$ cat src/rtl/z80_cb_shift_unit_pkg.sv
// Shared Z80 definitions for the CB rotate/shift unit: register indices,
// flag bit positions, shift op codes and the parity helper.
package z80_cb_shift_unit_pkg;

   localparam logic [2:0] REG_B      = 3'd0;
   localparam logic [2:0] REG_C      = 3'd1;
   localparam logic [2:0] REG_D      = 3'd2;
   localparam logic [2:0] REG_E      = 3'd3;
   localparam logic [2:0] REG_H      = 3'd4;
   localparam logic [2:0] REG_L      = 3'd5;
   localparam logic [2:0] REG_HL_IND = 3'd6;
   localparam logic [2:0] REG_A      = 3'd7;

   localparam int FLAG_C_NUM  = 0;
   localparam int FLAG_N_NUM  = 1;
   localparam int FLAG_PV_NUM = 2;
   localparam int FLAG_3_NUM  = 3;
   localparam int FLAG_H_NUM  = 4;
   localparam int FLAG_5_NUM  = 5;
   localparam int FLAG_Z_NUM  = 6;
   localparam int FLAG_S_NUM  = 7;

   localparam logic [2:0] SHIFT_OP_RLC = 3'd0;
   localparam logic [2:0] SHIFT_OP_RRC = 3'd1;
   localparam logic [2:0] SHIFT_OP_RL  = 3'd2;
   localparam logic [2:0] SHIFT_OP_RR  = 3'd3;
   localparam logic [2:0] SHIFT_OP_SLA = 3'd4;
   localparam logic [2:0] SHIFT_OP_SRA = 3'd5;
   localparam logic [2:0] SHIFT_OP_SLL = 3'd6;
   localparam logic [2:0] SHIFT_OP_SRL = 3'd7;

   typedef enum logic [2:0] {
      ST_IDLE   = 3'd0,
      ST_EXEC   = 3'd1,
      ST_MEM_RD = 3'd2,
      ST_MEM_WR = 3'd3,
      ST_DONE   = 3'd4
   } cb_state_t;

   // 1 when the byte has an even number of set bits (Z80 PV after shifts)
   function automatic logic parity8(input logic [7:0] d);
      return ~(^d);
   endfunction

endpackage

$ cat src/rtl/z80_cb_shift_unit_alu.sv
// Combinational rotate/shift datapath with Z80 flag generation; also usable
// standalone by instruction-level checkers.
module z80_shift_alu
   import z80_cb_shift_unit_pkg::*;
(
   input  logic [2:0] op,
   input  logic [7:0] din,
   input  logic [7:0] f_in,
   output logic [7:0] dout,
   output logic [7:0] fout
);

   logic carry;

   always_comb begin
      dout  = '0;
      carry = 1'b0;
      case (op)
         SHIFT_OP_RLC: begin dout = {din[6:0], din[7]};  carry = din[7]; end
         SHIFT_OP_RRC: begin dout = {din[0], din[7:1]};  carry = din[0]; end
         SHIFT_OP_RL:  begin dout = {din[6:0], f_in[0]}; carry = din[7]; end
         SHIFT_OP_RR:  begin dout = {f_in[0], din[7:1]}; carry = din[0]; end
         SHIFT_OP_SLA: begin dout = {din[6:0], 1'b0};    carry = din[7]; end
         SHIFT_OP_SRA: begin dout = {din[7], din[7:1]};  carry = din[0]; end
         SHIFT_OP_SLL: begin dout = {din[6:0], 1'b1};    carry = din[7]; end
         default:      begin dout = {1'b0, din[7:1]};    carry = din[0]; end
      endcase

      fout              = '0;
      fout[FLAG_S_NUM]  = dout[7];
      fout[FLAG_Z_NUM]  = (dout == 8'h00);
      fout[FLAG_5_NUM]  = f_in[FLAG_5_NUM];
      fout[FLAG_H_NUM]  = 1'b0;
      fout[FLAG_3_NUM]  = f_in[FLAG_3_NUM];
      fout[FLAG_PV_NUM] = parity8(dout);
      fout[FLAG_N_NUM]  = 1'b0;
      fout[FLAG_C_NUM]  = carry;
   end

endmodule

$ cat src/rtl/z80_cb_shift_unit.sv
// Sequencer for CB rotate/shift instructions: register form in one execute
// cycle, (HL) form as a read-modify-write bus sequence.
//
//   state     | meaning
//   ----------+------------------------------------------------------
//   ST_IDLE   | waiting for start; latches opcode, HL, F on start
//   ST_EXEC   | register operand on reg_rdata, result captured
//   ST_MEM_RD | bus read at HL, held until mem_ready
//   ST_MEM_WR | bus write of result at HL, held until mem_ready
//   ST_DONE   | one-cycle retire: done plus register/flag write strobes
module z80_cb_shift_unit
   import z80_cb_shift_unit_pkg::*;
#(
   parameter bit STRICT = 1'b1
) (
   input  logic        clk,
   input  logic        reset,
   input  logic        start,
   input  logic [7:0]  opcode,
   output logic [2:0]  reg_sel,
   input  logic [7:0]  reg_rdata,
   input  logic [7:0]  f_in,
   input  logic [15:0] hl_in,
   output logic        busy,
   output logic        done,
   output logic        illegal,
   output logic        reg_we,
   output logic [2:0]  reg_widx,
   output logic [7:0]  reg_wdata,
   output logic        f_we,
   output logic [7:0]  f_out,
   output logic [15:0] mem_addr,
   output logic        mem_rd,
   input  logic [7:0]  mem_rdata,
   output logic        mem_wr,
   output logic [7:0]  mem_wdata,
   input  logic        mem_ready
);

   cb_state_t   state_q, state_d;
   logic [2:0]  op_q;
   logic [2:0]  r_q;
   logic [15:0] hl_q;
   logic [7:0]  f_q;
   logic        illegal_q;
   logic [7:0]  result_q;
   logic [7:0]  flags_q;
   logic        reject;
   logic [7:0]  alu_din;
   logic [7:0]  alu_dout;
   logic [7:0]  alu_fout;

   assign reject  = (opcode[7:6] != 2'b00) || (STRICT && (opcode[5:3] == SHIFT_OP_SLL));
   assign alu_din = (state_q == ST_MEM_RD) ? mem_rdata : reg_rdata;

   z80_shift_alu u_alu (
      .op   (op_q),
      .din  (alu_din),
      .f_in (f_q),
      .dout (alu_dout),
      .fout (alu_fout)
   );

   always_ff @(posedge clk) begin
      if (reset) begin
         state_q   <= ST_IDLE;
         op_q      <= '0;
         r_q       <= '0;
         hl_q      <= '0;
         f_q       <= '0;
         illegal_q <= 1'b0;
         result_q  <= '0;
         flags_q   <= '0;
      end else begin
         state_q <= state_d;
         case (state_q)
            ST_IDLE: begin
               if (start) begin
                  op_q      <= opcode[5:3];
                  r_q       <= opcode[2:0];
                  hl_q      <= hl_in;
                  f_q       <= f_in;
                  illegal_q <= reject;
                  result_q  <= '0;
                  flags_q   <= '0;
               end
            end
            ST_EXEC: begin
               result_q <= alu_dout;
               flags_q  <= alu_fout;
            end
            ST_MEM_RD: begin
               if (mem_ready) begin
                  result_q <= alu_dout;
                  flags_q  <= alu_fout;
               end
            end
            default: ;
         endcase
      end
   end

   always_comb begin
      state_d = state_q;
      case (state_q)
         ST_IDLE: begin
            if (start) begin
               if (reject)                       state_d = ST_DONE;
               else if (opcode[2:0] == REG_HL_IND) state_d = ST_MEM_RD;
               else                              state_d = ST_EXEC;
            end
         end
         ST_EXEC:   state_d = ST_DONE;
         ST_MEM_RD: if (mem_ready) state_d = ST_MEM_WR;
         ST_MEM_WR: if (mem_ready) state_d = ST_DONE;
         default:   state_d = ST_IDLE;
      endcase
   end

   always_comb begin
      busy      = (state_q != ST_IDLE);
      done      = (state_q == ST_DONE);
      illegal   = done && illegal_q;
      reg_we    = done && !illegal_q && (r_q != REG_HL_IND);
      f_we      = done && !illegal_q;
      mem_rd    = (state_q == ST_MEM_RD);
      mem_wr    = (state_q == ST_MEM_WR);
      mem_addr  = (mem_rd || mem_wr) ? hl_q : 16'h0000;
      mem_wdata = mem_wr ? result_q : 8'h00;
      reg_sel   = r_q;
      reg_widx  = r_q;
      reg_wdata = result_q;
      f_out     = flags_q;
   end

endmodule

$ cat config.mk
export PLATFORM = ihp-sg13g2
export DESIGN_NAME = z80_cb_shift_unit
export DESIGN_NICKNAME = d
export VERILOG_FILES = /design/src/rtl/z80_cb_shift_unit_pkg.sv /design/src/rtl/z80_cb_shift_unit_alu.sv /design/src/rtl/z80_cb_shift_unit.sv
export SDC_FILE = /design/constraint.sdc
export NUM_CORES = 1
export LEC_CHECK = 0
export BUFFER_PORTS_ARGS = -buffer_cell sg13g2_buf_2
export CORE_ASPECT_RATIO = 0.75
export CORE_MARGIN = 17
export CORE_UTILIZATION = 51
export DETAILED_ROUTE_END_ITERATION = 8
export HOLD_SLACK_MARGIN = 0.02
export PLACE_DENSITY_LB_ADDON = 0.08
export REMOVE_ABC_BUFFERS = 1
export SETUP_SLACK_MARGIN = 0.05
export SLEW_MARGIN = 20
export SYNTH_ARGS = -nofsm -noshare
export SYNTH_HDL_FRONTEND = slang
export SYNTH_SLANG_ARGS = --single-unit
$ cat constraint.sdc
create_clock -name clk -period 1.6 [get_ports clk]
set_input_delay 0.4 -clock clk [delete_from_list [all_inputs] [get_ports clk]]
set_output_delay 0.4 -clock clk [all_outputs]
set_load 0.01 [all_outputs]
==> impl_metrics.toml, run 1 <==
[floorplan]
tap-cell-count = 0
ioPinCount = 105
die_width_um = 142.4
die-height_um = 115.3
total_number_of_placement_rows = 21
initial_standard_cell_utilization_of_the_core = 0.5244
die-area_um2 = 16420
fp.coreArea_um2 = 8573

[synthesis]
netlist_area_um2 = 4496
synthesis.instances = 302
compound_cell_area_share_of_the_yosys_netlist = 0.1295
ys_seq_elements = 42
synth.yosys.seq_area_share = 0.4577
synth_simple_gate_area_share = 0.2446
largest_family_of_logic_cells_by_synthesized_area = "simple AND/OR/NAND/NOR gates"
synthDistinctLibCells = 27
synth.mux.area_fraction = 0.06901
synth_xor_xnor_area_share = 0.03552
number_of_warnings_printed_during_yosys_synthesis = 1
avg_synthesized_cell_area_um2 = 14.89

[global_routing]
grt_antenna_before_repair = 0
grt_first_pass_wirelength_um = 15690
grt_overflow_total = 0
grt_util_all_layers = 0.08268
grt_max_degree = 9
first_global_vias = 2497

[critical_path]
cpMostUsedCell = "xnor2_1"
list_of_cells_traversed_by_the_critical_path = "nor2b_2, nand2b_1, buf_4, mux2_1, a221oi_1, xnor2_1, xnor2_1, xnor2_1, o21ai_1"
crit_path_arrival_time_ns = 1.61
reg2reg_setup_slack_ns = 0.09
critPathMaxFanout = 5
critical_path_class = "flop to flop"
timing.critical_path.slowest_stage_cell = "a221oi_1"
timing.critical_path.to_type = "flop"
timing.critical_path.slowest_cell_delay_ns = 0.24
critPathRequiredTime_ns = 1.70
cp-start-kind = "flop"

[route]
vias = 2432
drt-wirelength-per-cell_um = 21.73
detail_route.vias_per_cell = 5.174
starting_drc_count_in_detailed_routing = 102
first_pass_iters = 4
ant_nets = 0
route.final.wire_length_um = 10220
drc_errors = 0

[sta]
max_freq_mhz = 664.4
min_period_over_period = 0.9406
timing_worst_slew_pin_value_ns = 0.3278
finalSetupTns_ns = 0
final_critical_path_setup_slack_ns = 0.09499
rsz0062_at_grt = "true"
final.setup_skew_ns = 0.01036
final.min_clock_period_ns = 1.505
pins_over_their_fanout_limit = 0
slew-limit-headroom = 0.8693
finalMaxSlewViolations = 0
hold_viol = 0
final-setup-viol-count = 0

[clock_tree]
clkSlewWorstSetupHoldPaths_ns = 0.04
clock_sink_total = 42
tritoncts = "built"
cts_stage_hold_buffer_count = 0
cts_root_buffer = "buf_4"
number_of_cts_inserted_buffers = 9
cts_max_path_buffers = 2
clock_insertion_delay_at_the_later_pin_of_the_skew_report_ns = 0.24
h-tree-depth = 3

[final_layout]
most_used_cells_in_the_layout_excluding_fill_and_tap_cells = "buf_2 (99), nand2_1 (57), tiehi (42)"
fin_util = 0.6993
antenna-diode-count = 0
areaGrowthSynthToFinish_pct = 33.33
nets_finish = 518
drive_gt1_frac = 0.2532
most_common_cell_after_layout_fill_and_taps_aside = "buf_2"
register_area_um2 = 2059
multi_input_area_um2 = 2159
fillCellCount = 455

[place]
dp.final_hpwl_um = 8336
place.port_buffers = 97
place_ws_ns = 0.05778
finalWeightedCongestion = 0.5031

[run]
drv_cap = 0

[pwr]
p_per_cell_area_nw_per_um2 = 444.5
total_leakage_power_uw = 0.1886
power.ir.vdd_worst_uv = 9136

[outcome]
result_of_the_run = "finished, final reports clean"

[min_path]
worst_hold_path_type = "flop to flop"
cell usage after synthesis:
cell	number	area, um^2
nand2_1	57	413.7
dfrbpq_1	42	2058
a21oi_1	37	335.7
and2_1	29	263.1
buf_1	22	159.7
nor2_1	20	145.2
mux2_1	15	272.2
a22oi_1	11	119.3
inv_1	11	59.88
o21ai_1	11	99.79
nor3_1	8	72.58
xnor2_1	7	101.6
nand2b_1	5	45.36
nand3b_1	5	63.50
xor2_1	4	58.06
nand3_1	3	27.22
nor2b_1	3	27.22
buf_4	2	29.03
or2_1	2	18.14
a21o_1	1	12.70
a221oi_1	1	14.52
buf_8	1	23.59
mux4_1	1	38.10
nor2b_2	1	12.70
nor4_1	1	10.89
tiehi	1	7.258
tielo	1	7.258
per-stage QoR:
stage	cells	total power, uW	hold slack, ns	cell area [um^2]
6_report	470	2664	0.2980	5995
5_1_grt	470	2793	0.3082	5995
3_3_place_gp	448	2173	0.2850	5734
3_5_place_dp	448	2189	0.2893	5734
4_1_cts	465	2660	0.3017	5933
2_1_floorplan	319	1934	0.2690	4589
sequential cells by signal (all words and copies together) (netlist names):
register	cells
f_out	6
f_q	3
hl_q	16
illegal_q	1
op_q	3
reg_sel	3
reg_wdata	7
state_q	3
critical path, delay by kind of cell (launching register included):
family,cells,cell delay (ns)
flops,1,0.19
mux,1,0.15
compound gates,2,0.33
simple gates,2,0.20
buf+inv,1,0.11
xor+xnor,3,0.38
where the power goes:
part	total [uW]	switching [uW]	internal (uW)
clock network	466	248	218
registers	1590	39.4	1550
logic	609	326	282
layout make-up:
| class | instances | area share |
|---|---|---|
| Inverter | 11 | 0.009988 |
| Sequential cell | 42 | 0.3435 |
| Clock buffer | 9 | 0.02179 |
| Multi-Input combinational cell | 222 | 0.3602 |
| Clock inverter | 6 | 0.005448 |
| Tie cell | 44 | 0.05327 |
| Timing Repair Buffer | 136 | 0.2058 |
path summary, 6_finish.rpt:
path                                               from                    end  cells after the start
worst max-delay path            state_q[1]$_SDFFE_PP0P_  f_out[2]$_SDFFE_PP0P_                      9
worst min-delay path               hl_q[5]$_SDFFE_PP0P_   hl_q[5]$_SDFFE_PP0P_                      2
worst max register to register  state_q[1]$_SDFFE_PP0P_  f_out[2]$_SDFFE_PP0P_                      9
worst min register to register     hl_q[5]$_SDFFE_PP0P_   hl_q[5]$_SDFFE_PP0P_                      2
cell families after synthesis:
logic type,count (synthesis)
other,2
and+or+nand+nor,134
DFF,42
buffers and inverters,36
xor gates and xnor gates,11
AOI/OAI and AO/OA,61
muxes,16
routing by layer:
metal   up-vias  track usage  wire length [um]
Metal1     1319            -                 -
Metal2     1058       0.2033              5519
Metal3       55       0.1329              4454
Metal4        0     0.001084               241
Metal5        -            0                 0
timing repair:
item | 4_1_cts | 5_1_grt
endpoints found under the setup margin | 17 | 18
gates cloned | 0 | 0
resized for setup | 5 | 6
setup buffers | 2 | 5
pin swaps | 0 | 5
No activity file was read; power rests on OpenSTA's default activity.
==> run 2, diff against run 1 <==
--- a/config.mk
+++ b/config.mk
@@ -5,6 +5,7 @@
 export SDC_FILE = /design/constraint.sdc
 export NUM_CORES = 1
 export LEC_CHECK = 0
+export ABC_CLOCK_PERIOD_IN_PS = 1600
 export BUFFER_PORTS_ARGS = -buffer_cell sg13g2_buf_2
 export CORE_ASPECT_RATIO = 0.75
 export CORE_MARGIN = 17
@@ -13,7 +14,7 @@
 export HOLD_SLACK_MARGIN = 0.02
 export PLACE_DENSITY_LB_ADDON = 0.08
 export REMOVE_ABC_BUFFERS = 1
-export SETUP_SLACK_MARGIN = 0.05
+export SETUP_SLACK_MARGIN = 0.1
 export SLEW_MARGIN = 20
 export SYNTH_ARGS = -nofsm -noshare
 export SYNTH_HDL_FRONTEND = slang
==> impl_metrics.toml, run 2 (synthesized netlist as in run 1, its figures left out) <==
[floorplan]
ioPinCount = 105
initial_standard_cell_utilization_of_the_core = 0.5244
tap-cell-count = 0
die_width_um = 142.4
fp.coreArea_um2 = 8573
die-area_um2 = 16420
die-height_um = 115.3
total_number_of_placement_rows = 21

[pwr]
power_report.internal_total_uw = 2074
comb_power_share = 0.238
share_clk_of_total_power = 0.172
p_sw_frac = 0.2310
p_per_cell_area_nw_per_um2 = 439.3
total_leakage_power_uw = 0.1839
power_switching_uw = 623.1
power.ir.vdd_worst_uv = 9275
pwr-share-seq = 0.590
report.power.total_uw = 2697

[run]
drv_cap = 0

[clock_tree]
clock_insertion_delay_at_the_later_pin_of_the_skew_report_ns = 0.23
tritoncts = "built"
cts_max_path_buffers = 2
clock_sink_total = 42
h-tree-depth = 3
cts_root_buffer = "buf_4"
clkSlewWorstSetupHoldPaths_ns = 0.04
number_of_cts_inserted_buffers = 9

[outcome]
result_of_the_run = "finished, final reports clean"

[sta]
finalMaxSlewViolations = 0
holdWs_ns = 0.2980
final.min_clock_period_ns = 1.517
finalSetupTns_ns = 0
rsz0062_at_grt = "true"
final-setup-viol-count = 0
max_freq_mhz = 659.3
min_period_over_period = 0.9480
timing_worst_slew_pin_value_ns = 0.3059
slew-limit-headroom = 0.8780
pins_over_their_fanout_limit = 0
hold_viol = 0
final.setup_skew_ns = 0.008686

[place]
postPlaceCellArea_um2 = 5734
place.port_buffers = 97
dp.final_hpwl_um = 8336
finalWeightedCongestion = 0.5031

[global_routing]
grt_antenna_before_repair = 0
first_global_vias = 2496
grt_overflow_total = 0
grt_max_degree = 9
grt_first_pass_wirelength_um = 15690
grt_util_all_layers = 0.08268

[route]
first_pass_iters = 4
starting_drc_count_in_detailed_routing = 125
detail_route.vias_per_cell = 5.098
drt-wirelength-per-cell_um = 21.46
vias = 2452
drc_errors = 0
ant_nets = 0
route.final.wire_length_um = 10320

[final_layout]
most_used_cells_in_the_layout_excluding_fill_and_tap_cells = "buf_2 (100), nand2_1 (57), tiehi (42)"
final_area_um2 = 6140
nets_finish = 529
antenna-diode-count = 0
areaGrowthSynthToFinish_pct = 36.56
most_common_cell_after_layout_fill_and_taps_aside = "buf_2"
drive_gt1_frac = 0.2620
largest_register_ffs = 16
fin_util = 0.7162
register_with_the_highest_flop_count = "hl_q"

[critical_path]
critPathMaxFanout = 5
cp-start-kind = "flop"
critPathRequiredTime_ns = 1.70
critical_path_class = "flop to flop"
crit_path_arrival_time_ns = 1.62
timing.critical_path.to_type = "flop"

[min_path]
worst_hold_path_type = "flop to flop"
-- run 2: cell count changes in the layout (fill, tap and decap cells not counted), sizes merged --
cell	previous run	this run
buf	145	156
-- run 2: path summary, 6_finish.rpt --
kind / start / to / slack (ns) / cells after the start
max: state_q[1]$_SDFFE_PP0P_ / f_out[2]$_SDFFE_PP0P_ / 0.08 / 9
min: hl_q[0]$_SDFFE_PP0P_ / hl_q[0]$_SDFFE_PP0P_ / 0.30 / 2
min reg2reg: hl_q[0]$_SDFFE_PP0P_ / hl_q[0]$_SDFFE_PP0P_ / 0.30 / 2
max reg2reg: state_q[1]$_SDFFE_PP0P_ / f_out[2]$_SDFFE_PP0P_ / 0.08 / 9
-- run 2: routing by layer --
metal / GRT usage / part of all wire / vias up / routed length [um]
Metal1: - / - / 1342 / -
Metal2: 0.2033 / 0.55 / 1073 / 5703
Metal3: 0.1329 / 0.43 / 37 / 4459
Metal4: 0.001084 / 0.015 / 0 / 160
Metal5: 0 / 0 / - / 0
-- run 2: layout make-up --
class	instances	area [um^2]
timing repair buffer	147	1359
sequential	42	2061
inverter	11	59.88
clock buffer	9	130.6
fill	439	2433
multi-input combinational	222	2177
clock inverter	6	32.66
tie	44	319.3
-- run 2: critical path, cell delays in order (launching register included) --
cell	delay, ns
dfrbpq_2	0.19
nor2b_2	0.10
nand2b_1	0.09
buf_4	0.11
mux2_1	0.16
a221oi_1	0.26
xnor2_1	0.15
xnor2_1	0.12
xnor2_1	0.11
o21ai_1	0.09
-- run 2: power groups by stage --
stage	Sequential [uW]	Combinational (uW)	Clock, uW
6_report	1590	641	465
2_1_floorplan	1610	319	0
3_3_place_gp	1600	569	0
3_5_place_dp	1610	582	0
4_1_cts	1590	594	480
5_1_grt	1600	706	523
-- run 2: what timing repair did --
item                                   CTS  global route
gates resized for setup                  7            15
hold buffers                             0             0
endpoints found under the hold margin    0             0
setup buffers                            2            16
setup endpoints to repair               20            19
pin swaps                                1             7
-- run 2: stage by stage --
| stage | cells | worst slack [ns] |
|---|---|---|
| finish | 481 | 0.08327 |
| global route | 481 | 0.003299 |
| CTS | 465 | 0.1052 |
| detailed placement | 448 | 0.05778 |
| global placement | 448 | 0.1071 |
| floorplan | 319 | -0.2554 |
==> run 3, diff against run 2 <==
--- a/config.mk
+++ b/config.mk
@@ -6,7 +6,7 @@
 export NUM_CORES = 1
 export LEC_CHECK = 0
 export ABC_CLOCK_PERIOD_IN_PS = 1600
-export BUFFER_PORTS_ARGS = -buffer_cell sg13g2_buf_2
+export BUFFER_PORTS_ARGS = -buffer_cell sg13g2_buf_4
 export CORE_ASPECT_RATIO = 0.75
 export CORE_MARGIN = 17
 export CORE_UTILIZATION = 51
==> impl_metrics.toml, run 3 (synthesized netlist as in run 1, its figures left out) <==
[outcome]
result_of_the_run = "finished, final reports clean"

[final_layout]
most_used_cells_in_the_layout_excluding_fill_and_tap_cells = "buf_4 (111), nand2_1 (57), tiehi (42)"
multi_input_area_um2 = 2199
antenna-diode-count = 0
largest_register_ffs = 16
drive_gt1_frac = 0.2741
fillCellCount = 391
nets_finish = 526
areaGrowthSynthToFinish_pct = 47.78
fin_util = 0.7750
most_common_cell_after_layout_fill_and_taps_aside = "buf_4"
register_with_the_highest_flop_count = "hl_q"
register_area_um2 = 2059
final_cell_count_no_fill = 478

[critical_path]
critPathCapture = "f_out[2]$_SDFFE_PP0P_"
worstReg2RegStart = "state_q[1]$_SDFFE_PP0P_"
worst_setup_path_startpoint = "state_q[1]$_SDFFE_PP0P_"
list_of_cells_traversed_by_the_critical_path = "nor2b_2, nand2b_1, buf_2, mux2_1, a221oi_1, xnor2_1, xnor2_1, xnor2_1, o21ai_1"
reg2reg_setup_slack_ns = 0.09
critical_path_cell_count = 9
timing.critical_path.slowest_stage_cell = "a221oi_1"
crit_path_arrival_time_ns = 1.61
timing.critical_path.slowest_cell_delay_ns = 0.25
cp_num_buf_inv = 1
critPathMaxFanout = 3
critPathRequiredTime_ns = 1.70
path_delay_family = "XOR/XNOR gates"
timing.critical_path.to_type = "flop"
r2r.worst_path.cells = 9
critical_path_class = "flop to flop"
cp-start-kind = "flop"
critical_path.reg2reg.endpoint = "f_out[2]$_SDFFE_PP0P_"
cpMostUsedCell = "xnor2_1"

[pwr]
p_per_cell_area_nw_per_um2 = 413.4
power.ir.vdd_worst_uv = 3507
total_leakage_power_uw = 0.1685

[place]
place_ws_ns = 0.05884
dp.final_hpwl_um = 8682
finalWeightedCongestion = 0.5025
place.port_buffers = 97
placed_cells_incl_taps = 452

[floorplan]
die-height_um = 115.3
die_width_um = 142.4
die-area_um2 = 16420
ioPinCount = 105
tap-cell-count = 0
initial_standard_cell_utilization_of_the_core = 0.5244
fp.coreArea_um2 = 8573
total_number_of_placement_rows = 21

[global_routing]
grt_util_all_layers = 0.08486
grt_first_pass_wirelength_um = 15990
grt_antenna_before_repair = 0
first_global_vias = 2511
grt_max_degree = 9
grt_overflow_total = 0

[sta]
final_critical_path_setup_slack_ns = 0.09432
hold_viol = 0
final.min_clock_period_ns = 1.506
min_period_over_period = 0.9411
finalSetupTns_ns = 0
pins_over_their_fanout_limit = 0
max_freq_mhz = 664.2
final.setup_skew_ns = 0.004821
final-setup-viol-count = 0
slew-limit-headroom = 0.8771
rsz0062_at_grt = "true"
timing_worst_slew_pin_value_ns = 0.3082
holdWs_ns = 0.2976
finalMaxSlewViolations = 0

[min_path]
worst_hold_path_type = "flop to flop"

[route]
detail_route.vias_per_cell = 5.184
metal4WireLength_um = 264
dr_wl_metal3_um = 4288
route.final.wire_length_um = 10420
drc_errors = 0
first_pass_iters = 4
drt-wirelength-per-cell_um = 21.81
starting_drc_count_in_detailed_routing = 120
vias = 2478
routedLengthmetal2_um = 5863
ant_nets = 0

[clock_tree]
cts_root_buffer = "buf_4"
tritoncts = "built"
clkSlewWorstSetupHoldPaths_ns = 0.04
clock_insertion_delay_at_the_later_pin_of_the_skew_report_ns = 0.23
clock_sink_total = 42
h-tree-depth = 3
number_of_cts_inserted_buffers = 9
cts_max_path_buffers = 2
cts_stage_hold_buffer_count = 0

[run]
drv_cap = 0
-- run 3: changes by cell type in the layout (fill, tap and decap cells not counted), sizes merged --
cell / change
buf: -3
-- run 3: through the flow --
| step | total power (uW) | instance area, um^2 |
|---|---|---|
| 6_report | 2747 | 6644 |
| 5_1_grt | 2872 | 6644 |
| 4_1_cts | 2710 | 6481 |
| 3_5_place_dp | 2241 | 6271 |
| 3_3_place_gp | 2220 | 6271 |
| 2_1_floorplan | 1934 | 4589 |
-- run 3: worst min-delay path by stage --
stage	startpoint	slack [ns]	end	depth (start not counted)
after detailed placement	hl_q[0]$_SDFFE_PP0P_	0.29	hl_q[0]$_SDFFE_PP0P_	2
final	hl_q[0]$_SDFFE_PP0P_	0.30	hl_q[0]$_SDFFE_PP0P_	2
after global routing	f_q[5]$_SDFFE_PP0P_	0.31	f_q[5]$_SDFFE_PP0P_	2
after CTS	hl_q[0]$_SDFFE_PP0P_	0.30	hl_q[0]$_SDFFE_PP0P_	2
after floorplan	f_q[0]$_SDFFE_PP0P_	0.27	f_q[0]$_SDFFE_PP0P_	2
after global placement	hl_q[10]$_SDFFE_PP0P_	0.28	hl_q[10]$_SDFFE_PP0P_	2
-- run 3: area by class of cell --
| class | instances | share of cell area |
|---|---|---|
| Clock inverter | 6 | 0.004915 |
| Tie cell | 44 | 0.04806 |
| Sequential cell | 42 | 0.3099 |
| Inverter | 11 | 0.009011 |
| Multi-Input combinational cell | 222 | 0.3310 |
| Clock buffer | 9 | 0.01966 |
| Timing Repair Buffer | 144 | 0.2774 |
-- run 3: routing by layer --
layer   track usage  share of wire  up-vias
Metal1            -              -     1331
Metal2       0.2185           0.56     1084
Metal3       0.1294           0.41       59
Metal4            0          0.025        4
Metal5            0        0.00077        -
-- run 3: what timing repair did --
action | in CTS | in global routing
hold endpoints to repair | 0 | 0
endpoints found under the setup margin | 22 | 40
pin swaps | 0 | 7
gates resized for setup | 6 | 21
gates cloned | 0 | 0
setup buffers | 3 | 8
-- run 3: power by group --
group          internal, uW  switching, uW
clock network           218            247
registers              1550           42.0
logic                   351            340
total                  2120            628
-- run 3: tightest hold or removal path: cells and delay by family, from the launching register on --
family	cells	cell delay, ns
compound gates	1	0.05
flops	1	0.18
simple gates	1	0.04
